**src/rtl/hazard_scheduler.sv**
```systemverilog
// Interlock and flush controller for the 16-bit 5-stage CPU: decodes IF/ID,
// tracks in-flight register writes in an EX/MEM/WB shadow scoreboard.
module hazard_scheduler (
  input  logic        clock,
  input  logic        reset,
  input  logic [15:0] ifid_ir,
  input  logic        exmem_branch,
  input  logic        exmem_branch_type,
  input  logic        exmem_zero,
  output logic        pc_write,
  output logic        ifid_write,
  output logic        ifid_flush,
  output logic        idex_bubble,
  output logic        exmem_flush,
  output logic        br_taken,
  output logic [15:0] stall_count,
  output logic [15:0] flush_count
);

  typedef struct packed {
    logic       valid;
    logic [1:0] dest;
  } slot_t;

  slot_t      slot_ex, slot_mem, slot_wb;

  logic [3:0] op;
  logic [1:0] rs, rt, rd;
  logic       use_rs, use_rt, writes;
  logic [1:0] dest;
  logic       hazard;
  logic       issue;
  logic       unused_ir;

  assign op        = ifid_ir[15:12];
  assign rs        = ifid_ir[11:10];
  assign rt        = ifid_ir[9:8];
  assign rd        = ifid_ir[7:6];
  assign unused_ir = ^ifid_ir[5:0];

  always_comb begin
    use_rs = 1'b0;
    use_rt = 1'b0;
    writes = 1'b0;
    dest   = '0;
    case (op)
      4'h0, 4'h1, 4'h2, 4'h3, 4'h4, 4'h5, 4'h6: begin
        use_rs = 1'b1;
        use_rt = 1'b1;
        writes = 1'b1;
        dest   = rd;
      end
      4'h7, 4'h8: begin
        use_rs = 1'b1;
        writes = 1'b1;
        dest   = rt;
      end
      4'h9, 4'hA, 4'hB: begin
        use_rs = 1'b1;
        use_rt = 1'b1;
      end
      default: ;
    endcase
  end

  // Register 0 is hardwired, so it can never be the subject of a hazard.
  function automatic logic pending(input logic [1:0] r, input slot_t ex,
                                   input slot_t mem, input slot_t wb);
    return (r != 2'd0) &&
           ((ex.valid  && ex.dest  == r) ||
            (mem.valid && mem.dest == r) ||
            (wb.valid  && wb.dest  == r));
  endfunction

  assign hazard = (use_rs && pending(rs, slot_ex, slot_mem, slot_wb)) ||
                  (use_rt && pending(rt, slot_ex, slot_mem, slot_wb));

  assign br_taken = exmem_branch &
                    (exmem_branch_type ? ~exmem_zero : exmem_zero);

  assign issue = ~br_taken & ~hazard & writes & (dest != 2'd0);

  always_comb begin
    pc_write    = 1'b1;
    ifid_write  = 1'b1;
    ifid_flush  = 1'b0;
    idex_bubble = 1'b0;
    exmem_flush = 1'b0;
    if (br_taken) begin
      ifid_flush  = 1'b1;
      idex_bubble = 1'b1;
      exmem_flush = 1'b1;
    end else if (hazard) begin
      pc_write    = 1'b0;
      ifid_write  = 1'b0;
      idex_bubble = 1'b1;
    end
  end

  // A taken branch squashes the instruction leaving ID/EX, so its write never lands.
  always_ff @(negedge clock) begin
    if (reset) begin
      slot_ex     <= '0;
      slot_mem    <= '0;
      slot_wb     <= '0;
      stall_count <= '0;
      flush_count <= '0;
    end else begin
      slot_wb  <= slot_mem;
      slot_mem <= br_taken ? slot_t'('0) : slot_ex;
      slot_ex  <= '{valid: issue, dest: dest};
      if (hazard && !br_taken && stall_count != '1)
        stall_count <= stall_count + 16'd1;
      if (br_taken && flush_count != '1)
        flush_count <= flush_count + 16'd1;
    end
  end

endmodule

```
**config.mk**
```make
export PLATFORM = ihp-sg13g2
export DESIGN_NAME = hazard_scheduler
export DESIGN_NICKNAME = d
export VERILOG_FILES = /design/src/rtl/hazard_scheduler.sv
export SDC_FILE = /design/constraint.sdc
export NUM_CORES = 1
export LEC_CHECK = 0
export ABC_AREA = 1
export BUFFER_PORTS_ARGS = -buffer_cell sg13g2_buf_2
export CAP_MARGIN = 20
export CORE_MARGIN = 20
export CORE_UTILIZATION = 56
export CTS_BUF_LIST = sg13g2_buf_4 sg13g2_buf_8
export CTS_CLUSTER_DIAMETER = 50
export DETAILED_ROUTE_END_ITERATION = 16
export GPL_ROUTABILITY_DRIVEN = 0
export HOLD_SLACK_MARGIN = 0.08
export PLACE_DENSITY = 0.88
export SYNTH_ARGS = -nofsm -noshare
export SYNTH_HDL_FRONTEND = slang
export SYNTH_SLANG_ARGS = --single-unit
export TNS_END_PERCENT = 50
```
**constraint.sdc**
```tcl
create_clock -name clock -period 1.7 [get_ports clock]
set_input_delay 0.34 -clock clock [delete_from_list [all_inputs] [get_ports clock]]
set_output_delay 0.34 -clock clock [all_outputs]
set_load 0.05 [all_outputs]
```
==> out/metrics.yaml, run 1 <==
status:
  status: "aborted with a tool error"
  fail_step: "5_1_grt"
  run.stop_error: "[ERROR DPL-0038] Utilization greater than 100%, impossible to legalize"
sta:
  globalroute.repair_timing.worst_endpoint: "idex_bubble"
  type_of_pin_the_worst_path_ends_at: "output port"
floorplan:
  die_height_um: 127
  pin_count: 59
  die_width_um: 127
  num_rows: 22
  floorplan.initialDensity_pct: 58.8
placed_design:
  place.port_buffers: 52
  post-dp-hpwl_mm: 6.63
grt:
  grt_max_degree: 9
cts:
  post_cts_hold_buffer_count: 0
  cts.sinks: 41
  cts-htree-levels: 3
  max-clock-path-buffers: 2
  tritoncts.num_buffers: 9
  cts_root_buffer: "sg13g2_buf_4"
synthesis:
  synth-compound-area-share_pct: 10.5
  synth.cell_area_sq_um: 4220
  netlist_instances: 287
  synthDistinctLibCells: 27
  register_bit_total_from_synthesis: 41
  post_synthesis_average_cell_area_sq_um: 14.7
  post_synth_and_or_nand_nor_area_fraction_pct: 26.6
  ys_seq_area_share_pct: 47.6
  synthMuxAreaShare_pct: 0
  largest_family_of_logic_cells_by_synthesized_area: "simple AND/OR/NAND/NOR gates"
  synthXorXnorAreaFrac_pct: 7.56
  yosys_warnings: 1
cell usage after synthesis:
cell	n	area [sq um]
sg13g2_nand2_2	3	32.7
sg13g2_buf_1	6	43.5
sg13g2_buf_8	1	23.6
sg13g2_nand2b_1	3	27.2
sg13g2_and3_1	4	50.8
sg13g2_nor2_1	26	189
sg13g2_a21oi_1	29	263
sg13g2_a21oi_2	5	72.6
sg13g2_nand4_1	4	43.5
sg13g2_inv_1	34	185
sg13g2_a22oi_1	2	21.7
sg13g2_xor2_1	3	43.5
sg13g2_tiehi	1	7.26
sg13g2_nor3_1	12	109
sg13g2_nor2_2	1	10.9
sg13g2_nor2b_1	13	118
sg13g2_o21ai_1	8	72.6
sg13g2_and2_1	1	9.07
sg13g2_buf_2	3	27.2
sg13g2_nand3_1	22	200
sg13g2_buf_4	2	29.0
sg13g2_nor3_2	4	65.3
sg13g2_inv_2	2	14.5
sg13g2_nand2_1	37	269
sg13g2_dfrbpq_1	41	2010
sg13g2_a21o_1	1	12.7
sg13g2_xnor2_1	19	276
through the flow:
stage / cell area (sq um) / setup slack [ns] / instances / hold slack, ns
after floorplan: 4600 / -0.397 / 327 / 0.268
after global placement: 5310 / -0.570 / 414 / 0.286
after detailed placement: 5310 / -0.628 / 414 / 0.292
after CTS: 7060 / -0.582 / 489 / 0.301
logic make-up after synthesis:
logic type	after synthesis
XOR/XNOR	22
flip-flops	41
other	1
AO/OA/AOI/OAI	45
buffers and inverters	48
AND/OR/NAND/NOR	130
what timing repair did:
item | 4_1_cts
pin swaps | 37
setup buffers | 25
setup endpoints to repair | 73
gates resized for setup | 193
==> inputs of run 2 (changes only) <==
--- a/config.mk
+++ b/config.mk
@@ -9,13 +9,10 @@
 export BUFFER_PORTS_ARGS = -buffer_cell sg13g2_buf_2
 export CAP_MARGIN = 20
 export CORE_MARGIN = 20
-export CORE_UTILIZATION = 56
-export CTS_BUF_LIST = sg13g2_buf_4 sg13g2_buf_8
-export CTS_CLUSTER_DIAMETER = 50
+export CORE_UTILIZATION = 40
 export DETAILED_ROUTE_END_ITERATION = 16
 export GPL_ROUTABILITY_DRIVEN = 0
-export HOLD_SLACK_MARGIN = 0.08
-export PLACE_DENSITY = 0.88
+export PLACE_DENSITY_LB_ADDON = 0.15
 export SYNTH_ARGS = -nofsm -noshare
 export SYNTH_HDL_FRONTEND = slang
 export SYNTH_SLANG_ARGS = --single-unit
==> out/metrics.yaml, run 2 <==
critical_path:
  timing.critical_path.mode_cell: "sg13g2_nand3_1"
  path_cells: "nand2b_1 > nand4_1 > nand3_1 > nand3_1 > a21oi_2 > buf_2 > inv_4 > buf_8"
  timing.critical_path.from_type: "flip-flop"
  timing_worst_setup_path_type: "flip-flop to primary output"
  worst_ep_required_time_ns: 1.36
  crit_path_max_incr_delay_ns: 0.20
  end_kind: "primary output"
  timing.critical_path.slowest_stage_cell: "sg13g2_dfrbpq_2"
  worst-endpoint-arrival_ns: 1.99
  critPathMaxFanout: 3
finish:
  nets: 509
  reg_top3: "flush_count x16, stall_count x16"
  area_delta_synth_final_pct: 66.2
  most_frequent_standard_cell_in_the_layout_excluding_fill_and_tap_cells: "sg13g2_inv_1"
  most-common-layout-cells: "sg13g2_inv_1, sg13g2_buf_1, sg13g2_buf_8"
  insertedDiodeCount: 0
  stdcell_area_sq_um: 7020
  area.sequential_sq_um: 2080
  layout-drive-gt1-share_pct: 39.1
  layout.filler_cells: 496
  multi_input_comb_area_sq_um: 2120
synthesis:
  register_bit_total_from_synthesis: 41
  synth_top_cell_by_area: "sg13g2_dfrbpq_1"
  synthTopCellsByArea: "sg13g2_dfrbpq_1, sg13g2_xnor2_1, sg13g2_nand2_1"
  synth.cell_area_sq_um: 4220
  synth-compound-area-share_pct: 10.5
  yosys_warnings: 1
  post_synthesis_average_cell_area_sq_um: 14.7
  synth_ff_type: "sg13g2_dfrbpq_1"
  post_synth_most_frequent_cells: "sg13g2_dfrbpq_1, sg13g2_nand2_1, sg13g2_inv_1, sg13g2_a21oi_1, sg13g2_nor2_1"
  synthDistinctLibCells: 27
  largest_family_of_logic_cells_by_synthesized_area: "simple AND/OR/NAND/NOR gates"
  synthMuxAreaShare_pct: 0
  synth.top_cell.area_share_pct: 47.6
  ys_seq_area_share_pct: 47.6
  synthXorXnorAreaFrac_pct: 7.56
  netlist_instances: 287
  post_synth_and_or_nand_nor_area_fraction_pct: 26.6
  post-synth-top-count-cell: "sg13g2_dfrbpq_1"
sta:
  timing.clock.skew_ns: 0.0178
  setup_viol_count_final: 66
  slew_violations: 0
  final.setup.tns_ns: -10.37
  fanout_violations: 0
  grt_setup_unrepaired: "true"
  setup_slack_ns: -0.630
  hold_violations: 0
  tightestPinTransition_ns: 0.180
  holdWs_ns: 0.300
  worst_slew_margin_rel_pct: 92.8
floorplan:
  die_height_um: 143
  die_width_um: 143
  tapCellCount: 0
  pin_count: 59
  floorplan.initialDensity_pct: 42.0
  num_rows: 26
  design.core.area_sq_um: 10000
  die_area_sq_um: 20400
cts:
  insertion_delay_ns: 0.24
  clock_pin_transition_on_the_worst_setup_and_hold_timing_paths_ns: 0.02
  tritoncts_clock_tree: "done"
  max-clock-path-buffers: 2
  cts_root_buffer: "sg13g2_buf_4"
  cts-htree-levels: 3
  tritoncts.num_buffers: 9
  post_cts_hold_buffer_count: 0
  cts.sinks: 41
power:
  ir_worst_vdd_v: 0.00313
  pwr_density_cell_nw_per_um2: 325
  total_leakage_power_nw: 249
status:
  failed_checks: "negative setup slack"
  status: "finished with violations"
grt:
  first_pass_grt_wire_length_mm: 14.5
  grt_use_total_pct: 6.37
  first_global_vias: 2435
  antenna_violations_before_repair: 0
  grt_max_degree: 9
  grt-ovfl-total: 0
route:
  route.detailed.drc: 0
  drt_iter0_drc: 157
  routed_wl_mm: 9.18
  num_vias: 2346
  antenna_violating_nets_post_route: 0
  vias_per_cell: 4.76
  routed_wl_per_cell_um: 18.6
  firstDrtPassIters: 4
placed_design:
  post-dp-hpwl_mm: 6.41
  dpl-instance-area_sq_um: 5360
  place.port_buffers: 52
job:
  timing.max_cap.violations: 0
worst_hold_path:
  hp-class: "flip-flop to flip-flop"
-- run 2: area by class of cell --
type                    count  share of cell area [%]
inverters                  35                    3.65
clock inverters            48                    3.72
clock buffers               9                    1.86
tie cells                  41                    4.24
flip-flops and latches     41                    29.6
multi-input cells         197                    30.2
repair buffers            122                    26.7
-- run 2: layer usage --
| metal | track usage (%) | up-vias | routed length [um] |
|---|---|---|---|
| Metal4 | 0 | 0 | 124 |
| Metal3 | 9.54 | 23 | 3800 |
| Metal1 | - | 1327 | - |
| Metal2 | 16.8 | 996 | 5260 |
| Metal5 | 0 | - | 0 |
-- run 2: timing repair --
item / 4_1_cts / 5_1_grt
setup buffers: 14 / 8
endpoints found under the setup margin: 73 / 70
pin swaps: 15 / 17
resized for setup: 161 / 24
-- run 2: worst max-delay path: cells and delay by family, from the launching register on --
| family | cells | cell delay [ns] |
|---|---|---|
| AOI/OAI and AO/OA | 1 | 0.11 |
| buffers and inverters | 3 | 0.24 |
| DFF | 1 | 0.20 |
| and+or+nand+nor | 4 | 0.39 |
-- run 2: logic make-up after synthesis --
group                     count (synthesis)
other                                     1
DFF                                      41
AOI/OAI and AO/OA                        45
buffers and inverters                    48
xor gates and xnor gates                 22
and+or+nand+nor                         130
-- run 2: worst paths after layout --
kind	start	to	slack (ns)	depth (start not counted)
worst max-delay path	slot_wb[0]$_SDFF_NP0_	ifid_write	-0.63	8
worst min-delay path	flush_count[1]$_SDFFE_NP0P_	flush_count[1]$_SDFFE_NP0P_	0.30	2
worst max register to register	stall_count[1]$_SDFFE_NP0P_	stall_count[11]$_SDFFE_NP0P_	0	13
worst min register to register	flush_count[1]$_SDFFE_NP0P_	flush_count[1]$_SDFFE_NP0P_	0.30	2
-- run 2: report_power, final --
group | switching (W) | internal (W)
registers | 0.0000116 | 0.00134
logic | 0.000131 | 0.000135
clock network | 0.000382 | 0.000283
total | 0.000524 | 0.00175
-- run 2: through the flow --
stage               util [%]  setup WS [ns]  std cells  total power (W)
finish                  69.8         -0.630        493          0.00228
global route            69.8         -0.760        493          0.00239
CTS                     67.9         -0.618        487          0.00226
detailed placement      53.3         -0.618        417          0.00163
global placement        53.3         -0.566        417          0.00163
floorplan                  -         -0.397        327          0.00157
Note: power is estimated with default switching activity, not from simulation.
==> inputs of run 3 (changes only) <==
--- a/config.mk
+++ b/config.mk
@@ -9,7 +9,7 @@
 export BUFFER_PORTS_ARGS = -buffer_cell sg13g2_buf_2
 export CAP_MARGIN = 20
 export CORE_MARGIN = 20
-export CORE_UTILIZATION = 40
+export CORE_UTILIZATION = 50
 export DETAILED_ROUTE_END_ITERATION = 16
 export GPL_ROUTABILITY_DRIVEN = 0
 export PLACE_DENSITY_LB_ADDON = 0.15
==> out/metrics.yaml, run 3 (same netlist as run 2, synthesis figures left out) <==
cts:
  tritoncts.num_buffers: 9
  cts-htree-levels: 3
  cts_root_buffer: "sg13g2_buf_4"
  cts.sinks: 41
  max-clock-path-buffers: 2
  clock_pin_transition_on_the_worst_setup_and_hold_timing_paths_ns: 0.05
  tritoncts_clock_tree: "done"
  insertion_delay_ns: 0.24
  post_cts_hold_buffer_count: 0
critical_path:
  worst-endpoint-arrival_ns: 2.09
  setup.reg_to_reg.worst_slack_ns: -0.18
  timing.critical_path.slowest_stage_cell: "sg13g2_dfrbpq_2"
  worst_ep_required_time_ns: 1.36
  end_kind: "primary output"
  timing.critical_path.from_type: "flip-flop"
  path_cells: "xnor2_1 > nand3_1 > nand3_1 > nand3_1 > a21oi_2 > buf_2 > inv_4 > buf_8"
  timing.critical_path.mode_cell: "sg13g2_nand3_1"
  critPathMaxFanout: 3
  timing_worst_setup_path_type: "flip-flop to primary output"
  worst-r2r-cell-count: 13
  crit_path_max_incr_delay_ns: 0.21
status:
  failed_checks: "negative setup slack"
  status: "finished with violations"
finish:
  multi_input_comb_area_sq_um: 2100
  most_frequent_standard_cell_in_the_layout_excluding_fill_and_tap_cells: "sg13g2_inv_1"
  area.sequential_sq_um: 2080
  area_delta_synth_final_pct: 69.4
  nets: 515
  layout-drive-gt1-share_pct: 39.3
  most-common-layout-cells: "sg13g2_inv_1, sg13g2_buf_1, sg13g2_buf_8"
  layout.filler_cells: 213
  reg_top3: "flush_count x16, stall_count x16"
  insertedDiodeCount: 0
  fin_cells: 499
power:
  power.sequential.fraction_pct: 56.9
  power.share.clock_pct: 30.6
  total_leakage_power_nw: 138
  pwr_density_cell_nw_per_um2: 330
  switching_pwr_w: 0.000600
  ir_worst_vdd_v: 0.00355
  pwr-share-comb_pct: 12.6
  internal_power_w: 0.00176
  switching_share_pct: 25.4
grt:
  first_global_vias: 2513
  antenna_violations_before_repair: 0
  grt_use_total_pct: 8.32
  grt-ovfl-total: 0
  grt_max_degree: 9
  first_pass_grt_wire_length_mm: 16.4
placed_design:
  place.detailed.instances: 415
  place.port_buffers: 52
  post-dp-hpwl_mm: 6.39
sta:
  timing.clock.skew_ns: 0.0222
  final.setup.tns_ns: -14.09
  setup_viol_count_final: 69
  worst_slew_margin_rel_pct: 91.0
  holdWs_ns: 0.300
  tightestPinTransition_ns: 0.227
  slew_violations: 0
  grt_setup_unrepaired: "true"
  fanout_violations: 0
  hold_violations: 0
  setup_slack_ns: -0.728
route:
  routed_wl_mm: 12.6
  drt_iter0_drc: 221
  num_vias: 2770
  firstDrtPassIters: 4
  routed_wl_per_cell_um: 25.3
  antenna_violating_nets_post_route: 0
  route.detailed.drc: 0
  vias_per_cell: 5.55
floorplan:
  die_height_um: 132
  pin_count: 59
  die_width_um: 132
  design.core.area_sq_um: 7970
  floorplan.initialDensity_pct: 53.0
  num_rows: 23
  tapCellCount: 0
  die_area_sq_um: 17400
job:
  timing.max_cap.violations: 0
worst_hold_path:
  holdPathStages: 2
  hp-class: "flip-flop to flip-flop"
==> run 3: cell count changes in the layout (fill, tap and decap cells not counted), sizes merged <==
cell	change
buf	+6
==> run 3: power by group through the flow <==
stage	clock network, W	logic, W	registers [W]
floorplan	0.000105	0.0000996	0.00136
global placement	0.000105	0.000180	0.00135
detailed placement	0.000105	0.000184	0.00135
CTS	0.000669	0.000260	0.00135
global route	0.000797	0.000312	0.00134
finish	0.000723	0.000297	0.00135
==> run 3: worst paths after layout <==
| path | startpoint | to |
|---|---|---|
| worst min register to register | flush_count[15]$_SDFFE_NP0P_ | flush_count[15]$_SDFFE_NP0P_ |
| worst min-delay path | flush_count[15]$_SDFFE_NP0P_ | flush_count[15]$_SDFFE_NP0P_ |
| worst max register to register | stall_count[1]$_SDFFE_NP0P_ | stall_count[4]$_SDFFE_NP0P_ |
| worst max-delay path | slot_mem[0]$_SDFF_NP0_ | ifid_write |
==> run 3: layer usage <==
metal   wire, um  part of all wire (%)  global-route usage, %  vias up
Metal4       696                   5.5                 0.0810        0
Metal2      7090                    56                   24.0     1315
Metal3      4850                    38                   10.9      122
Metal5         0                     0                      0        -
Metal1         -                     -                      -     1333
==> run 3: area by class of cell <==
type                            count  share of cell area, %
Multi-Input combinational cell    197                   29.3
Sequential cell                    41                   29.0
Timing Repair Buffer              128                   28.3
Tie cell                           41                   4.16
Inverter                           35                   3.73
Clock inverter                     48                   3.65
Clock buffer                        9                   1.83
==> run 3: timing repair <==
item                                    in CTS  in global routing
setup buffers                               28                 15
cloned                                       0                  0
pin swaps                                   21                 28
hold endpoints to repair                     0                  0
endpoints found under the setup margin      71                 73
gates resized for setup                    158                 37
==> run 3: metrics by stage <==
stage	setup WS, ns	util [%]	total power, W	cell area [sq um]
finish	-0.728	89.8	0.00236	7160
global route	-0.811	89.8	0.00245	7160
CTS	-0.617	86.8	0.00227	6920
detailed placement	-0.624	67.5	0.00164	5380
global placement	-0.562	67.5	0.00164	5380
floorplan	-0.397	-	0.00157	4600
==> run 3: critical path, delay by kind of cell (launching register included) <==
| kind | cells | cell delay, ns |
|---|---|---|
| compound gates | 1 | 0.11 |
| flops | 1 | 0.21 |
| xor+xnor | 1 | 0.09 |
| buf+inv | 3 | 0.24 |
| simple gates | 3 | 0.35 |
==> inputs of run 4 (changes only) <==
--- a/config.mk
+++ b/config.mk
@@ -6,11 +6,12 @@
 export NUM_CORES = 1
 export LEC_CHECK = 0
 export ABC_AREA = 1
-export BUFFER_PORTS_ARGS = -buffer_cell sg13g2_buf_2
 export CAP_MARGIN = 20
 export CORE_MARGIN = 20
 export CORE_UTILIZATION = 50
+export CTS_BUF_LIST = sg13g2_buf_4 sg13g2_buf_8
 export DETAILED_ROUTE_END_ITERATION = 16
+export DONT_BUFFER_PORTS = 1
 export GPL_ROUTABILITY_DRIVEN = 0
 export PLACE_DENSITY_LB_ADDON = 0.15
 export SYNTH_ARGS = -nofsm -noshare
==> out/metrics.yaml, run 4 (same netlist as run 2, synthesis figures left out) <==
finish:
  nets: 467
  insertedDiodeCount: 0
  layout-drive-gt1-share_pct: 32.6
  reg_top3: "flush_count x16, stall_count x16"
  area_delta_synth_final_pct: 46.1
  stdcell_area_sq_um: 6170
  most_frequent_standard_cell_in_the_layout_excluding_fill_and_tap_cells: "sg13g2_inv_1"
  most-common-layout-cells: "sg13g2_inv_1, sg13g2_buf_1, sg13g2_tiehi"
cts:
  cts.sinks: 41
  tritoncts_clock_tree: "done"
  cts_root_buffer: "sg13g2_buf_4"
  post_cts_hold_buffer_count: 0
  tritoncts.num_buffers: 9
  clock_pin_transition_on_the_worst_setup_and_hold_timing_paths_ns: 0.03
  max-clock-path-buffers: 2
  cts-htree-levels: 3
  insertion_delay_ns: 0.24
worst_hold_path:
  hp-class: "flip-flop to flip-flop"
power:
  switching_pwr_w: 0.000496
  switching_share_pct: 22.5
  pwr_density_cell_nw_per_um2: 358
  power.share.clock_pct: 29.9
  total_leakage_power_nw: 153
  fin_total_pwr_w: 0.00221
  internal_power_w: 0.00171
  ir_worst_vdd_v: 0.00665
  power.sequential.fraction_pct: 61.2
  pwr-share-comb_pct: 8.9
floorplan:
  tapCellCount: 0
  die_width_um: 132
  floorplan.initialDensity_pct: 53.0
  die_height_um: 132
  die_area_sq_um: 17400
  pin_count: 59
  num_rows: 23
  design.core.area_sq_um: 7970
sta:
  grt_setup_unrepaired: "true"
  hold_violations: 0
  worst_slew_margin_rel_pct: 92.9
  fanout_violations: 0
  slew_violations: 0
  timing.clock.skew_ns: 0.0221
  setup_viol_count_final: 48
  tightestPinTransition_ns: 0.177
  setup_slack_ns: -0.575
route:
  highest_routed_layer: "Metal4"
  drt_iter0_drc: 94
  antenna_violating_nets_post_route: 0
  routed_wl_per_cell_um: 19.8
  firstDrtPassIters: 4
  wire_length_on_metal2_mm: 5.15
  num_vias: 2219
  routed_wl_mm: 8.93
  detailroute.wirelength.metal3_mm: 3.67
  vias_per_cell: 4.92
  wl_metal4_um: 108
  route.detailed.drc: 0
grt:
  first_global_vias: 2288
  antenna_violations_before_repair: 0
  first_pass_grt_wire_length_mm: 13.9
  grt-ovfl-total: 0
  grt_max_degree: 30
  grt_use_total_pct: 7.08
critical_path:
  critical_path_buf_inv_count: 3
  timing.critical_path.slowest_stage_cell: "sg13g2_dfrbpq_2"
  worst-endpoint-arrival_ns: 1.93
  path_cells: "xnor2_1 > nand3_1 > nand3_1 > nand2_2 > a21oi_2 > buf_2 > inv_4 > buf_16"
  crit_path_max_incr_delay_ns: 0.20
  timing.critical_path.from_type: "flip-flop"
  timing_worst_setup_path_type: "flip-flop to primary output"
  worst_ep_required_time_ns: 1.36
  critPathMaxFanout: 3
  timing.critical_path.mode_cell: "sg13g2_nand3_1"
  timing.critical_path.max_delay_family: "simple AND/OR/NAND/NOR gates"
  end_kind: "primary output"
job:
  timing.max_cap.violations: 0
placed_design:
  post-dp-hpwl_mm: 6.24
  dpl-instance-area_sq_um: 5040
  place.port_buffers: 0
status:
  failed_checks: "negative setup slack"
  status: "finished with violations"
## run 4: cell count changes in the layout (fill, tap and decap cells not counted), sizes merged
cell	change
buf	-48
## run 4: worst reg2reg max path: stages (launching register included)
cell and delay (ns):
sg13g2_dfrbpq_2 0.19, sg13g2_nand2_1 0.09, sg13g2_nor3_2 0.15, sg13g2_nand3_1 0.18, sg13g2_nor2b_1 0.14, sg13g2_nand2_1 0.16, sg13g2_nor3_1 0.18, sg13g2_nand3_1 0.13
sg13g2_nand2_2 0.12, sg13g2_buf_1 0.11, sg13g2_buf_8 0.08, sg13g2_nand2_1 0.07, sg13g2_a21oi_2 0.07
## run 4: final cells by class
class / count / area (sq um)
sequential: 41 / 2080
multi-input combinational: 197 / 2080
fill: 366 / 1800
timing repair buffer: 80 / 1080
tie: 41 / 298
clock inverter: 48 / 261
inverter: 35 / 245
clock buffer: 9 / 131
## run 4: repair_timing
| action | in CTS | in global routing |
|---|---|---|
| pin swaps | 18 | 15 |
| setup buffers | 20 | 11 |
| gates resized for setup | 102 | 28 |
| setup endpoints to repair | 69 | 70 |
## run 4: power groups by stage
stage               logic (W)  clock network, W  registers (W)
detailed placement   0.000150          0.000105        0.00135
CTS                  0.000186          0.000656        0.00135
floorplan           0.0000996          0.000105        0.00136
global placement     0.000148          0.000105        0.00135
global route         0.000213          0.000762        0.00135
finish               0.000197          0.000660        0.00135
## run 4: layer usage
metal   global-route usage [%]  up-vias
Metal5                       0        -
Metal1                       -     1241
Metal4                  0.0270        0
Metal2                    18.6      954
Metal3                    10.7       24
## run 4: worst paths after layout
check | start | to | slack, ns | cells past startpoint
max | slot_ex[1]$_SDFF_NP0_ | ifid_write | -0.57 | 8
min reg2reg | stall_count[5]$_SDFFE_NP0P_ | stall_count[5]$_SDFFE_NP0P_ | 0.33 | 2
max reg2reg | stall_count[1]$_SDFFE_NP0P_ | stall_count[3]$_SDFFE_NP0P_ | -0.09 | 12
min | stall_count[5]$_SDFFE_NP0P_ | stall_count[5]$_SDFFE_NP0P_ | 0.33 | 2
## run 4: through the flow
step | TNS (ns) | cells | hold WS [ns] | utilization [%] | worst slack, ns
after detailed placement | -14.99 | 376 | 0.290 | 63.3 | -0.536
after CTS | -9.70 | 446 | 0.298 | 75.3 | -0.595
after floorplan | -10.47 | 327 | 0.268 | - | -0.397
final | -7.84 | 451 | 0.330 | 77.4 | -0.575
after global routing | -11.15 | 451 | 0.351 | 77.4 | -0.692
after global placement | -13.82 | 376 | 0.288 | 63.3 | -0.516
